==> src/rtl/brick_field.sv <==
// Breakout brick field: draws a grid of bricks, detects ball/brick overlap and
// removes at most one brick per frame, keeping a saturating 3-digit BCD score.
module brick_field #(
    parameter int FIELD_X    = 64,
    parameter int FIELD_Y    = 48,
    parameter int BRICK_COLS = 8,
    parameter int BRICK_ROWS = 4
) (
    input  logic        clk,
    input  logic        rst,
    input  logic [9:0]  hpos,
    input  logic [8:0]  vpos,
    input  logic        ball_pixel,
    input  logic        frame_pulse,
    input  logic        game_active,
    input  logic        reset_field,
    output logic        brick_pixel,
    output logic        block_collision,
    output logic [11:0] score,
    output logic [5:0]  bricks_remaining,
    output logic        field_cleared
);

    localparam int NB = BRICK_COLS * BRICK_ROWS;
    localparam int IW = $clog2(NB);
    localparam int CW = $clog2(BRICK_COLS);
    localparam int RW = $clog2(BRICK_ROWS);
    localparam int FW = BRICK_COLS * 64;
    localparam int FH = BRICK_ROWS * 16;

    logic [NB-1:0] r_alive;
    logic [11:0]   r_score;
    logic [5:0]    r_remaining;
    logic          r_brick_pixel;
    logic          r_ball_d;
    logic [IW-1:0] r_pix_idx;
    logic [RW-1:0] r_pix_row;
    logic          r_hit_pending;
    logic [IW-1:0] r_hit_idx;
    logic [RW-1:0] r_hit_row;
    logic          r_field_cleared;

    // Offsets are one bit wider than the position so a pixel left of/above the
    // field wraps to a large value and fails the single upper-bound compare.
    logic [10:0]   w_dx;
    logic [9:0]    w_dy;
    logic          w_in_field;
    logic          w_gap;
    logic [CW-1:0] w_col;
    logic [RW-1:0] w_row;
    logic [IW-1:0] w_idx;
    logic          w_collision;
    logic [3:0]    w_add;
    logic [11:0]   w_score_sum;
    logic [NB-1:0] w_hit_onehot;

    assign w_dx       = {1'b0, hpos} - 11'(FIELD_X);
    assign w_dy       = {1'b0, vpos} - 10'(FIELD_Y);
    assign w_in_field = (w_dx < 11'(FW)) && (w_dy < 10'(FH));
    assign w_gap      = (w_dx[5:0] == 6'd0) || (w_dy[3:0] == 4'd0);
    assign w_col      = w_dx[6 +: CW];
    assign w_row      = w_dy[4 +: RW];
    assign w_idx      = IW'(w_row) * IW'(BRICK_COLS) + IW'(w_col);

    assign w_collision = r_brick_pixel & r_ball_d;

    // Bricks in the top row are worth the most points.
    assign w_add       = 4'(BRICK_ROWS) - 4'(r_hit_row);
    assign w_score_sum = bcd_add(r_score, w_add);

    for (genvar gi = 0; gi < NB; gi++) begin : g_hit_onehot
        assign w_hit_onehot[gi] = (r_hit_idx == IW'(gi));
    end

    function automatic logic [11:0] bcd_add(input logic [11:0] s, input logic [3:0] a);
        logic [4:0]  d0;
        logic [4:0]  d1;
        logic [4:0]  d2;
        logic        c0;
        logic        c1;
        logic [11:0] res;
        d0 = {1'b0, s[3:0]} + {1'b0, a};
        c0 = (d0 > 5'd9);
        if (c0) d0 = d0 - 5'd10;
        d1 = {1'b0, s[7:4]} + {4'd0, c0};
        c1 = (d1 > 5'd9);
        if (c1) d1 = d1 - 5'd10;
        d2 = {1'b0, s[11:8]} + {4'd0, c1};
        if (d2 > 5'd9) res = 12'h999;
        else           res = {d2[3:0], d1[3:0], d0[3:0]};
        return res;
    endfunction

    always_ff @(posedge clk) begin
        if (rst) begin
            r_alive         <= '1;
            r_score         <= 12'h000;
            r_remaining     <= 6'(NB);
            r_brick_pixel   <= 1'b0;
            r_ball_d        <= 1'b0;
            r_pix_idx       <= '0;
            r_pix_row       <= '0;
            r_hit_pending   <= 1'b0;
            r_hit_idx       <= '0;
            r_hit_row       <= '0;
            r_field_cleared <= 1'b0;
        end else begin
            r_brick_pixel   <= w_in_field && !w_gap && r_alive[w_idx];
            r_pix_idx       <= w_idx;
            r_pix_row       <= w_row;
            r_ball_d        <= ball_pixel;
            r_field_cleared <= 1'b0;

            if (frame_pulse) begin
                r_hit_pending <= 1'b0;
                if (reset_field) begin
                    r_alive     <= '1;
                    r_score     <= 12'h000;
                    r_remaining <= 6'(NB);
                end else if (r_remaining == 6'd0) begin
                    r_alive     <= '1;
                    r_remaining <= 6'(NB);
                end else if (r_hit_pending && r_alive[r_hit_idx]) begin
                    // The alive check keeps a stale hit on a dead brick harmless.
                    r_alive     <= r_alive & ~w_hit_onehot;
                    r_remaining <= r_remaining - 6'd1;
                    r_score     <= w_score_sum;
                    if (r_remaining == 6'd1) r_field_cleared <= 1'b1;
                end
            end else if (w_collision && game_active && !r_hit_pending) begin
                r_hit_pending <= 1'b1;
                r_hit_idx     <= r_pix_idx;
                r_hit_row     <= r_pix_row;
            end
        end
    end

    assign brick_pixel      = r_brick_pixel;
    assign block_collision  = w_collision;
    assign score            = r_score;
    assign bricks_remaining = r_remaining;
    assign field_cleared    = r_field_cleared;

endmodule

==> config.mk <==
export PLATFORM = ihp-sg13g2
export DESIGN_NAME = brick_field
export DESIGN_NICKNAME = d
export VERILOG_FILES = /design/src/rtl/brick_field.sv
export SDC_FILE = /design/constraint.sdc
export NUM_CORES = 1
export LEC_CHECK = 0
export ABC_CLOCK_PERIOD_IN_PS = 3300
export BUFFER_PORTS_ARGS = -buffer_cell sg13g2_buf_2
export CORE_MARGIN = 25
export CORE_UTILIZATION = 45
export CTS_BUF_LIST = sg13g2_buf_4 sg13g2_buf_8 sg13g2_buf_16
export DETAILED_ROUTE_END_ITERATION = 16
export GPL_ROUTABILITY_DRIVEN = 0
export PLACE_DENSITY_LB_ADDON = 0.05
export REMOVE_ABC_BUFFERS = 1
export SLEW_MARGIN = 20
export SYNTH_ARGS = -nofsm -noshare
export SYNTH_HDL_FRONTEND = slang
export SYNTH_SLANG_ARGS = --single-unit
export TNS_END_PERCENT = 1
==> constraint.sdc <==
create_clock -name clk -period 3.3 [get_ports clk]
set_input_delay 0.165 -clock clk [delete_from_list [all_inputs] [get_ports clk]]
set_output_delay 0.165 -clock clk [all_outputs]
set_load 0.005 [all_outputs]
======== Yosys cells after proc, flatten, opt, wreduce, memory -nomap -nowiden ========
Index checks and enable logic that the tools add are counted.
word-level totals
  register bits ........................... 68
  logic and storage cells ................. 103
operators by class
  add/sub/neg operators ................... 10
  $lt $le $gt $ge ......................... 7
  equality and inequality tests ........... 33
  mux-type cells .......................... 17
  bitwise operators ....................... 5
  reduce and logical (&&, ||, !) cells .... 20
operator list
  kind                     count
  $mux W32                 3
  $eq A5 B5 Y1 const B     16
  $mux W12                 4
  $eq A5 B4 Y1 const B     8
  $and A32 B32 Y32         1
  $not A32 Y32             1
  $eq A5 B3 Y1 const B     4
  $mux W6                  3
  $gt A5 B4 Y1 const B     3
  $logic_not A6 Y1         2
  $lt A5 B6 Y1 const B     2
  $lt A11 B10 Y1 const B   1
  $sub A10 B7 Y11 const B  1
  $add A4 B1 Y5            2
  $bmux W1 S5              2
  $eq A5 B2 Y1 const B     2
  $lt A10 B7 Y1 const B    1
  $sub A9 B6 Y10 const B   1
  $mux W4                  2
  $sub A4 B4 Y4 const B    2
  $eq A6 B1 Y1 const B     1
  $logic_and A1 B1 Y1      6
  $sub A6 B1 Y6 const B    1
  $add A4 B4 Y5            1
  other kinds (17)         22

======== Longest topological paths before layout ========
Gate-level depths: netlist of the first run.
  depth in word-level cells ............... 11
  depth in mapped cells ................... 11
  depth with buffers taken out ............ 6

======== Least setup slack after synthesis of the first run ========
Ideal clock, no wire load.
  path kind ............................... reg-to-reg
  start point ............................. register r_hit_idx[1]
  end point ............................... register r_remaining[1] (netlist: bricks_remaining[1])
  setup time .............................. 122 ps
  arrival ................................. 1,289 ps
  setup slack ............................. 1,889 ps
  stages on the path, launching flop included .. 11
  buffers on the path ..................... 4
  clock period less this slack ............ 1,411 ps
  cell sequence ........................... dfrbpq_1 buf_16 buf_16 mux2_1 a21o_1 a221oi_1 a221oi_1 buf_4 buf_16 o21ai_1 mux2_1
between the ends
  longest elaborated chain between the ends .. 5
RTL lines
  element                              RTL line  source
  from (decl)                          39        logic [IW-1:0] r_hit_idx;
  from (signal assigned)               132       r_hit_idx <= r_pix_idx;
  $bmux W1 S5                          123       end else if (r_hit_pending && r_alive[r_hit_idx]) begin
  $mux W1 (implied by the code)        123
  $logic_and A1 B1 Y1                  123
  $reduce_bool A3 Y1 (no source line)  -
  $reduce_and A2 Y1 (no source line)   -
  to (signal assigned)                 119       r_remaining <= 6'(NB);
  to (signal assigned)                 122       r_remaining <= 6'(NB);
  to (signal assigned)                 126       r_remaining <= r_remaining - 6'd1;
  to (decl)                            33        logic [5:0] r_remaining;
No other way between the ends. The select of a mux whose other input is x is not followed.
A chain may end at the register's enable or synchronous reset.

======== Worst setup path in the final report of the first run ========
  start point ............................. register r_hit_idx[1]
  end point ............................... register r_alive[15]
between the ends
  longest elaborated chain between the ends .. 6
  elaborated cells on any way between the ends .. 11
  those cells by class .................... eq/ne (1); mux (5); bitwise (2); reduce/logical (3)
RTL lines
  element                                              RTL line  source
  branches (longest 6 deep; another with $bmux W1 S5)  -
  to (signal assigned)                                 125       r_alive <= r_alive & ~w_hit_onehot;
  to (decl)                                            31        logic [NB-1:0] r_alive;
Parallel ways; which one is timed is not known. The select of a mux whose other input is x is not followed.

==> results of run 1 <==
[cells by family after synthesis]
logic type	after synthesis	synth area share, %
DFF	64	41.1
other	1	0.0951
AOI/OAI and AO/OA	121	17.2
buffers and inverters	60	9.06
and+or+nand+nor	171	19.9
xor gates and xnor gates	6	1.14
muxes	33	11.5
[through the flow]
| stage | area, sq um | cells | util, % | setup slack, ns |
|---|---|---|---|---|
| floorplan | 7470 | 473 | - | 0.645 |
| global placement | 8150 | 555 | 48.9 | 1.20 |
| detailed placement | 8150 | 555 | 48.9 | 1.13 |
| CTS | 9070 | 583 | 54.5 | 1.09 |
| global route | 9070 | 583 | 54.5 | 0.872 |
| finish | 9070 | 583 | 54.5 | 1.05 |
[final cells by class]
type                    count  area, sq um  area share [%]
multi-input cells         331         3800            41.8
tie cells                  64          464            5.12
inverters                  14         78.0           0.860
clock buffers              17          740            8.16
repair buffers             93          856            9.44
flip-flops and latches     64         3140            34.6
[worst paths after layout]
kind | startpoint | to | slack (ns)
setup reg to reg | r_hit_idx[1]$_SDFFE_PP0P_ | r_alive[15]$_SDFFE_PP1P_ | 1.05
setup / recovery | r_hit_idx[1]$_SDFFE_PP0P_ | r_alive[15]$_SDFFE_PP1P_ | 1.05
hold reg to reg | r_pix_idx[2]$_SDFF_PP0_ | r_hit_idx[2]$_SDFFE_PP0P_ | 0.28
hold / removal | reset_field | field_cleared$_SDFF_PP0_ | 0.04
[flip-flops by register name, indices dropped and copies added, names as in the netlist]
register / count
brick_pixel: 1
r_ball_d: 1
r_pix_idx: 5
r_hit_pending: 1
r_alive: 32
r_hit_idx: 5
score: 12
bricks_remaining: 6
field_cleared: 1
[cell usage in the layout, fill, tap and decap left out, types with 5 or more instances in the layout]
master,netlist,final
nand2_1,21,21
o21ai_1,48,48
nor2_1,53,53
mux2_1,19,19
nand2b_1,13,13
buf_1,22,37
nor2b_1,10,10
buf_16,4,16
dfrbpq_1,64,64
nor3_1,16,16
nand3_1,14,14
tiehi,1,64
inv_1,13,13
dlygate4sd3_1,0,11
a21oi_1,18,18
and2_1,11,11
a21o_1,40,40
mux4_1,14,14
nand4_1,5,5
or2_1,7,7
nand3b_1,7,7
buf_2,10,45
a221oi_1,11,11
[per-layer routing]
metal   share of wire [%]  vias up  track usage [%]
Metal5               0.16        -                0
Metal3                 42       67             9.58
Metal2                 56     1628             16.5
Metal1                  -     1871                -
Metal4                2.0        3                0
[worst reg2reg max path, stage delays in order, from the launching register on]
cell and delay, ns:
dfrbpq_1 0.24, buf_1 0.22, buf_1 0.23, mux2_1 0.15, nand3_1 0.08, and4_1 0.12
a221oi_1 0.43, buf_1 0.26, buf_1 0.20, o21ai_1 0.09, a21o_1 0.12
[power by group]
group / switching (mW) / internal (mW)
logic: 0.0587 / 0.0533
registers: 0.00765 / 1.01
clock network: 0.273 / 0.740
[what timing repair did]
action / 4_1_cts / 5_1_grt
endpoints found under the hold margin: 8 / 0
hold buffers: 11 / 0
setup buffers: 0 / 0
endpoints found under the setup margin: 0 / 0
==> run metrics, run 1 <==
PostCTS Resize Cnt=0; WL per Instance=25.7 microns; unrepaired setup endpoints after global routing=false; placed wire-length estimate=11500 microns; IO Port Bufs=45; Die ar.=32500 sq um; Leak=521 nW; Metal4 WL post-DR=293 microns; clk_skew=0.0146 ns; WP data required=3.64 ns; max-fanout violation count=1; CP bufs+invs=4; post-synth cell types=36; slowest CP cell=a221oi_1; DR WL Metal3=6280 microns; starting density of the core=45.8%; Slew @ Worst Pin=0.586 ns; Remaining DRCs=0; gr ovfl total=0; post-synth top area share=41.1%; largest cells by area after synthesis=dfrbpq_1 (41%), mux4_1 (7.0%), a21o_1 (6.7%); max-slew violation count=0; Worst IR Drop VDD=2.73 mV; CP Max Fanout=8; most numerous cell on the critical path=buf_1; total power=2.14 mW; CTS sink count=64; final hold slack=0.0412 ns; crit path time final=2.25 ns; post-synthesis sequential area ratio=41.1%; Well Taps=0; critical path, cell by cell=buf_1, buf_1, mux2_1, nand3_1, and4_1, a221oi_1, buf_1, buf_1, o21ai_1, a21o_1; critical path's top delay family=buffers and inverters; layout cell share with drive strength beyond 1=11.3%; crit path capture type=register; most common cell in the synthesized netlist=dfrbpq_1; violated checks=fanout limit; worst setup path class=register to register; Initial DRT Pass Iterations=4; Largest stage delay, worst path=0.43 ns; min-delay worst type=input pin to register; TritonCTS clock tree=done; Worst Hold Depth=4; all-layer global routing usage=6.33%; Routed WL=15000 microns; Max Fclk=444 MHz; Startpoint Class=register; Hold Vio Cnt, Final=0; most used flip-flop cell after synthesis=dfrbpq_1; Final #Nets=610; status=complete, but fails checks; Starting DRT DRC Count=190; Reg clk slew, reported paths=0.03 ns; Slew HR=76.6%; io pins=46; Power Density=236 nW/um^2; setup TNS=0 ns; vias in the first global route=3703; pin count of the biggest net entering global routing=17; Setup-failing EPs final=0; critical path arrival=2.59 ns; max cap viols=0; reg2reg path depth=10; YS warnings=1; vias per std cell=6.12; initial antenna violation count=0; first-pass GRT wire length=24000 microns; wl on Metal2=8370 microns; Avg Cell Area, Syn=16.7 sq um; die height=180 microns; antenna viol nets, final=0; Synth top cells by count=dfrbpq_1 (64), nor2_1 (53), o21ai_1 (48); fillers=956; synthesized cell area=7630 sq um; die width=180 microns; crit share post-route=68.2%; cell accounting for the most synthesized area=dfrbpq_1; post-synthesis register bit count=64; Max Root-Sink Buffers=2; DR vias=3569; Skew-Pair Late Insertion Delay=0.46 ns; row cnt=34; H-tree levels=4; Post-Synthesis Cells=456; Critical Path Stages=10; area overhead of the layout relative to synthesis=18.9%; Ant. Diodes=0; CTS buffer count=17; core area=16700 sq um; Root Driver=buf_4
Note: power is estimated with default switching activity, not from simulation.
==> inputs of run 2 (changes only) <==
--- a/config.mk
+++ b/config.mk
@@ -5,7 +5,8 @@
 export SDC_FILE = /design/constraint.sdc
 export NUM_CORES = 1
 export LEC_CHECK = 0
-export ABC_CLOCK_PERIOD_IN_PS = 3300
+export ABC_AREA = 1
+export ABC_CLOCK_PERIOD_IN_PS = 2100
 export BUFFER_PORTS_ARGS = -buffer_cell sg13g2_buf_2
 export CORE_MARGIN = 25
 export CORE_UTILIZATION = 45
==> constraint.sdc (replaced) <==
create_clock -name clk -period 2.1 [get_ports clk]
set_input_delay 0.105 -clock clk [delete_from_list [all_inputs] [get_ports clk]]
set_output_delay 0.105 -clock clk [all_outputs]
set_load 0.005 [all_outputs]
==> run metrics, run 2 <==
gr ovfl total=0 (unchanged); Remaining DRCs=0 (unchanged); CTS buffer count=17 (unchanged); synthesized cell area=6670 sq um (-13%); core area=14200 sq um (-15%); YS warnings=1 (unchanged); Top reg by flops=r_alive; CP Max Fanout=8 (unchanged); setup TNS=0 ns (unchanged); critical path arrival=2.19 ns (-0.40 ns); Skew-Pair Late Insertion Delay=0.46 ns (about the same); post-synthesis register bit count=64 (unchanged); Die ar.=29500 sq um (-9.2%); die height=172 microns (-4.7%); placed insts=592 (+6.7%); starting density of the core=47.1% (+1.2 points); total power=3.35 mW (+57%); DR WL Metal3=6570 microns (+4.6%); final non-filler cell total=623 (+6.9%); final hold slack=0.0962 ns (+0.0549 ns); R2R setup slack=0.24 ns (-0.81 ns); Gate power share=5.1% (about the same); Layout Utilization=60.7% (+6.2 points); worst slack, placed=0.267 ns (-0.861 ns); Worst Hold Depth=5 (+1); switching power=0.540 mW (+59%); Avg Cell Area, Syn=14.3 sq um (-15%); worst setup path class=register to register; wl on Metal2=6930 microns (-17%); Max Root-Sink Buffers=2 (unchanged); Final Cell Area=8600 sq um (-5.1%); initial antenna violation count=0 (unchanged); min-delay worst type=input pin to register; hold wc startpoint=hpos[7]; Reg clk slew, reported paths=0.03 ns (about the same); largest cells by area after synthesis=dfrbpq_1 (47%), nand2_1 (9.8%), nand3_1 (6.9%); most common cell after layout, fill and taps aside=nand2_1; Area after DPL=7640 sq um (-6.3%); Clock power frac=47.6% (+0.3 points); io pins=46 (unchanged); Hold Vio Cnt, Final=0 (unchanged); violated checks=fanout limit; Post-Synthesis Cells=467 (+2.4%); cell accounting for the most synthesized area=dfrbpq_1; Synth top cells by count=nand2_1 (90), dfrbpq_1 (64), nand3_1 (51); Hold EP=r_pix_idx[1]$_SDFF_PP0_; Startpoint Class=register; final setup margin=0.244 ns (-0.806 ns); Starting DRT DRC Count=167 (-12%); most common cell in the synthesized netlist=nand2_1; post-synth cell types=30 (-17%); max-slew violation count=0 (unchanged); max-fanout violation count=1 (unchanged); unrepaired setup endpoints after global routing=false; crit path capture type=register; antenna viol nets, final=0 (unchanged); R2R Path Start=r_hit_idx[1]$_SDFFE_PP0P_; Root Driver=buf_4; WP data required=2.44 ns (-1.20 ns); all-layer global routing usage=6.82% (+0.49 points); post-synth top area share=47.0% (+5.9 points); area overhead of the layout relative to synthesis=29.0%; Setup-failing EPs final=0 (unchanged); CTS sink count=64 (unchanged); r2r endpoint=r_alive[23]$_SDFFE_PP1P_; sw frac=16.1% (+0.24 points); Well Taps=0 (unchanged); DR vias=3472 (-2.7%); pin count of the biggest net entering global routing=17 (unchanged); Slew @ Worst Pin=0.406 ns (-0.179 ns); vias in the first global route=3613 (-2.4%); crit path time final=1.86 ns (-0.394 ns); layout cell share with drive strength beyond 1=14.0% (+2.6 points); reg2reg path depth=15 (+5); vias per std cell=5.57 (-9.0%); Int Power=2.81 mW (+56%); first-pass GRT wire length=22600 microns (-6.0%); most frequent cells in the layout=nand2_1 (90), dfrbpq_1 (64), tiehi (64); Power Density=389 nW/um^2 (+65%); post-synthesis sequential area ratio=47.0% (+5.9 points); most used flip-flop cell after synthesis=dfrbpq_1; Slew HR=83.8% (+7.2 points); Worst IR Drop VDD=26.2 mV (+860%); placed wire-length estimate=10900 microns (-6.0%); clk_skew=0.00312 ns (-0.0115 ns); Max Fclk=539 MHz (+21%); Metal4 WL post-DR=440 microns (+50%); IO Port Bufs=45 (unchanged); max FFs per register=32 (unchanged); die width=172 microns (-4.7%); H-tree levels=4 (unchanged); TritonCTS clock tree=done; row cnt=31 (-8.8%); Sequential Power Share=47.3% (about the same); WL per Instance=22.4 microns (-13%); max cap viols=0 (unchanged); Routed WL=13900 microns (-6.8%); Final #Nets=650 (+6.6%); crit share post-route=88.4% (+20 points); Ant. Diodes=0 (unchanged); status=complete, but fails checks; Leak=399 nW (-23%); Initial DRT Pass Iterations=4 (unchanged)
-- run 2: cell count changes in the layout (fill, tap and decap cells not counted), sizes merged, moves of 7 or more --
cell    delta
nand2     +75
nor3      -11
mux2      -17
and2      -11
a21o      -39
inv       +28
mux4      -14
nand3     +37
nor2      -18
a221oi    -11
a22oi     +27
or2        -7
-- run 2: cell families after synthesis --
family / after synthesis / synth area share [%]
DFF: 64 / 47.0
AOI/OAI and AO/OA: 106 / 15.5
other: 1 / 0.109
muxes: 2 / 0.544
buffers and inverters: 66 / 7.29
and+or+nand+nor: 219 / 27.6
xor gates and xnor gates: 9 / 1.96
-- run 2: worst max-delay path: stages, from the launching register on --
cell and delay [ns]:
dfrbpq_1 0.23, inv_1 0.07, nor2_2 0.16, buf_8 0.14, a22oi_1 0.05, nand2_1 0.06, a21oi_1 0.06, nand3_1 0.06
nand2_1 0.05, nor2b_1 0.16, nand2b_1 0.12, nand2_1 0.07, buf_2 0.14, buf_1 0.17, o21ai_1 0.13, nand2_1 0.07
-- run 2: power groups by stage --
| stage | Clock [mW] | Sequential [mW] | Combinational (mW) |
|---|---|---|---|
| after floorplan | 0 | 1.60 | 0.0905 |
| after global placement | 0 | 1.60 | 0.155 |
| after detailed placement | 0 | 1.60 | 0.156 |
| after CTS | 1.63 | 1.58 | 0.171 |
| after global routing | 1.69 | 1.58 | 0.194 |
| final | 1.59 | 1.58 | 0.172 |
-- run 2: routing by layer --
layer	track usage [%]	up-vias	share of wire (%)
Metal1	-	1874	-
Metal2	16.0	1512	50
Metal3	11.7	86	47
Metal4	0	0	3.2
Metal5	0	-	0
-- run 2: timing repair --
item                                    CTS  global route
hold buffers                             14             0
setup buffers                             0             0
hold endpoints to repair                 17             0
resized for setup                         0             0
endpoints found under the setup margin    0             0
-- run 2: final cells by class --
class	instances	area [sq um]
Multi-Input combinational cell	336	3040
Timing Repair Buffer	100	992
Clock buffer	17	740
Inverter	42	230
Fill cell	774	5570
Tie cell	64	464
Sequential cell	64	3140
-- run 2: how the worst max path moves through the flow --
| stage | start | end | slack (ns) | cells after the start |
|---|---|---|---|---|
| final | r_hit_idx[1]$_SDFFE_PP0P_ | r_alive[23]$_SDFFE_PP1P_ | 0.24 | 15 |
| after global routing | r_hit_idx[1]$_SDFFE_PP0P_ | r_alive[7]$_SDFFE_PP1P_ | 0.05 | 15 |
| after CTS | r_hit_idx[3]$_SDFFE_PP0P_ | score[7]$_SDFFE_PP0P_ | 0.25 | 14 |
| after detailed placement | r_hit_idx[1]$_SDFFE_PP0P_ | r_alive[23]$_SDFFE_PP1P_ | 0.27 | 15 |
| after global placement | r_hit_idx[3]$_SDFFE_PP0P_ | r_alive[20]$_SDFFE_PP1P_ | 0.32 | 11 |
| after floorplan | r_hit_idx[0]$_SDFFE_PP0P_ | bricks_remaining[3]$_SDFFE_PP0P_ | 0.05 | 13 |
==> inputs of run 3 (changes only) <==
--- a/config.mk
+++ b/config.mk
@@ -9,7 +9,7 @@
 export ABC_CLOCK_PERIOD_IN_PS = 2100
 export BUFFER_PORTS_ARGS = -buffer_cell sg13g2_buf_2
 export CORE_MARGIN = 25
-export CORE_UTILIZATION = 45
+export CORE_UTILIZATION = 35
 export CTS_BUF_LIST = sg13g2_buf_4 sg13g2_buf_8 sg13g2_buf_16
 export DETAILED_ROUTE_END_ITERATION = 16
 export GPL_ROUTABILITY_DRIVEN = 0
==> constraint.sdc (replaced) <==
create_clock -name clk -period 2.1 [get_ports clk]
set_input_delay 0.21 -clock clk [delete_from_list [all_inputs] [get_ports clk]]
set_output_delay 0.21 -clock clk [all_outputs]
set_load 0.005 [all_outputs]
==> run metrics, run 3 (same netlist as run 2, synthesis figures left out) <==
status=complete, but fails checks; violated checks=fanout limit; most numerous cell on the critical path=nand2_1; R2R Path Start=r_hit_idx[0]$_SDFFE_PP0P_; first-pass GRT wire length=22900 microns (+1.3%); multi-input logic area=3040 sq um (unchanged); WL per Instance=23.9 microns (+6.8%); DR vias=3498 (+0.75%); core area=18700 sq um (+32%); storage element area=3140 sq um (unchanged); critical path arrival=2.21 ns (+0.02 ns); Well Taps=0 (unchanged); Final #Nets=639 (-1.7%); Max Fclk=530 MHz (-1.5%); Ant. Diodes=0 (unchanged); layout cell share with drive strength beyond 1=14.4% (+0.41 points); H-tree levels=4 (unchanged); die height=188 microns (+9.5%); Hold Vio Cnt, Final=0 (unchanged); vias in the first global route=3574 (-1.1%); clk_skew=0.00691 ns (+0.00378 ns); Top reg by flops=r_alive; R2R setup slack=0.21 ns (-0.03 ns); Power Density=398 nW/um^2 (+2.1%); TritonCTS clock tree=done; max-slew violation count=0 (unchanged); starting density of the core=35.7% (-11 points); CTS sink count=64 (unchanged); max cap viols=0 (unchanged); Reg clk slew, reported paths=0.03 ns (about the same); io pins=46 (unchanged); row cnt=36 (+16%); Leak=683 nW (+71%); CTS buffer count=17 (unchanged); pin count of the biggest net entering global routing=17 (unchanged); max FFs per register=32 (unchanged); vias per std cell=5.72 (+2.6%); Starting DRT DRC Count=143 (-14%); CP Max Fanout=8 (unchanged); CP bufs+invs=4 (unchanged); Worst Hold Depth=4 (-1); worst setup path class=register to register; reg2reg path depth=15 (unchanged); Initial DRT Pass Iterations=4 (unchanged); unrepaired setup endpoints after global routing=false; WP data required=2.43 ns (about the same); crit path capture type=register; Setup-failing EPs final=0 (unchanged); die width=188 microns (+9.5%); r2r endpoint=r_alive[30]$_SDFFE_PP1P_; Largest stage delay, worst path=0.24 ns (about the same); total power=3.36 mW (+0.17%); most common cell after layout, fill and taps aside=nand2_1; IO Port Bufs=45 (unchanged); Root Driver=buf_4; Remaining DRCs=0 (unchanged); Die ar.=35400 sq um (+20%); area overhead of the layout relative to synthesis=26.6%; most frequent cells in the layout=nand2_1 (90), dfrbpq_1 (64), tiehi (64); crit share post-route=89.8% (+1.4 points); min-delay worst type=input pin to register; Skew-Pair Late Insertion Delay=0.46 ns (about the same); placed wire-length estimate=11400 microns (+4.7%); max-fanout violation count=1 (unchanged); gr ovfl total=0 (unchanged); slowest CP cell=dfrbpq_1; setup TNS=0 ns (unchanged); Startpoint Class=register; Max Root-Sink Buffers=2 (unchanged); Worst IR Drop VDD=15.7 mV (-40%); Hold EP=brick_pixel$_SDFF_PP0_; Routed WL=14600 microns (+5.0%); critical path's top delay family=simple AND/OR/NAND/NOR gates; Slew @ Worst Pin=0.386 ns (-0.0208 ns); hold wc startpoint=vpos[6]; all-layer global routing usage=5.61% (-1.2 points); initial antenna violation count=0 (unchanged); crit path time final=1.89 ns (+0.0292 ns); antenna viol nets, final=0 (unchanged); fillers=1167 (+51%); Slew HR=84.6% (+0.83 points); critical path, cell by cell=inv_1, nor2_2, buf_1, a22oi_1, nand2_1, a22oi_1, nand3_1, nand2_1, nor2b_1, nand2b_1, nand2_1, buf_2, buf_1, o21ai_1, nand2_1
-- run 3: worst register-to-register path: stages, from the launching register on --
cell and delay (ns):
dfrbpq_1 0.24, inv_1 0.08, nor2_2 0.10, buf_1 0.16
a22oi_1 0.10, nand2_1 0.06, a22oi_1 0.07, nand3_1 0.07
nand2_1 0.05, nor2b_1 0.14, nand2b_1 0.11, nand2_1 0.07
buf_2 0.14, buf_1 0.16, o21ai_1 0.12, nand2_1 0.09
-- run 3: worst max-delay path by stage --
| stage | from | to | cells past startpoint |
|---|---|---|---|
| after CTS | r_hit_idx[4]$_SDFFE_PP0P_ | score[7]$_SDFFE_PP0P_ | 14 |
| after global routing | r_hit_idx[4]$_SDFFE_PP0P_ | score[10]$_SDFFE_PP0P_ | 15 |
| after global placement | r_hit_idx[4]$_SDFFE_PP0P_ | score[7]$_SDFFE_PP0P_ | 14 |
| after floorplan | r_hit_idx[0]$_SDFFE_PP0P_ | bricks_remaining[3]$_SDFFE_PP0P_ | 13 |
| final | r_hit_idx[0]$_SDFFE_PP0P_ | r_alive[30]$_SDFFE_PP1P_ | 15 |
| after detailed placement | r_hit_idx[4]$_SDFFE_PP0P_ | score[0]$_SDFFE_PP0P_ | 14 |
-- run 3: per-layer routing --
layer	part of all wire [%]	wire, microns	up-vias	track usage [%]
Metal2	51	7450	1579	13.3
Metal4	2.9	429	0	0.285
Metal5	0	0	-	0
Metal3	46	6750	70	9.26
Metal1	-	-	1849	-
-- run 3: metrics by stage --
step | setup WS [ns] | cells | instance area [sq um] | util (%) | hold slack [ns]
floorplan | 0.0466 | 506 | 6870 | - | 0.260
global placement | 0.269 | 584 | 7530 | 40.3 | 0.292
detailed placement | 0.227 | 584 | 7530 | 40.3 | 0.298
CTS | 0.197 | 611 | 8430 | 45.1 | 0.0172
global route | 0.0116 | 612 | 8440 | 45.2 | 0.0279
finish | 0.215 | 612 | 8440 | 45.2 | 0.0192
-- run 3: where the power goes --
part           switching (mW)  internal [mW]  total, mW
sequential            0.00723           1.58       1.58
combinational           0.101         0.0644      0.165
clock                   0.442           1.16       1.61
-- run 3: timing repair --
| item | CTS | global route |
|---|---|---|
| endpoints found under the hold margin | 7 | 0 |
| setup buffers | 0 | 1 |
| hold buffers | 10 | 0 |
| gates resized for setup | 0 | 0 |
| setup endpoints to repair | 0 | 5 |
-- run 3: final cells by class --
class | count | area share (%)
clock buffer | 17 | 8.77
multi-input combinational | 336 | 36.0
sequential | 64 | 37.1
inverter | 42 | 2.73
tie | 64 | 5.50
timing repair buffer | 89 | 9.82
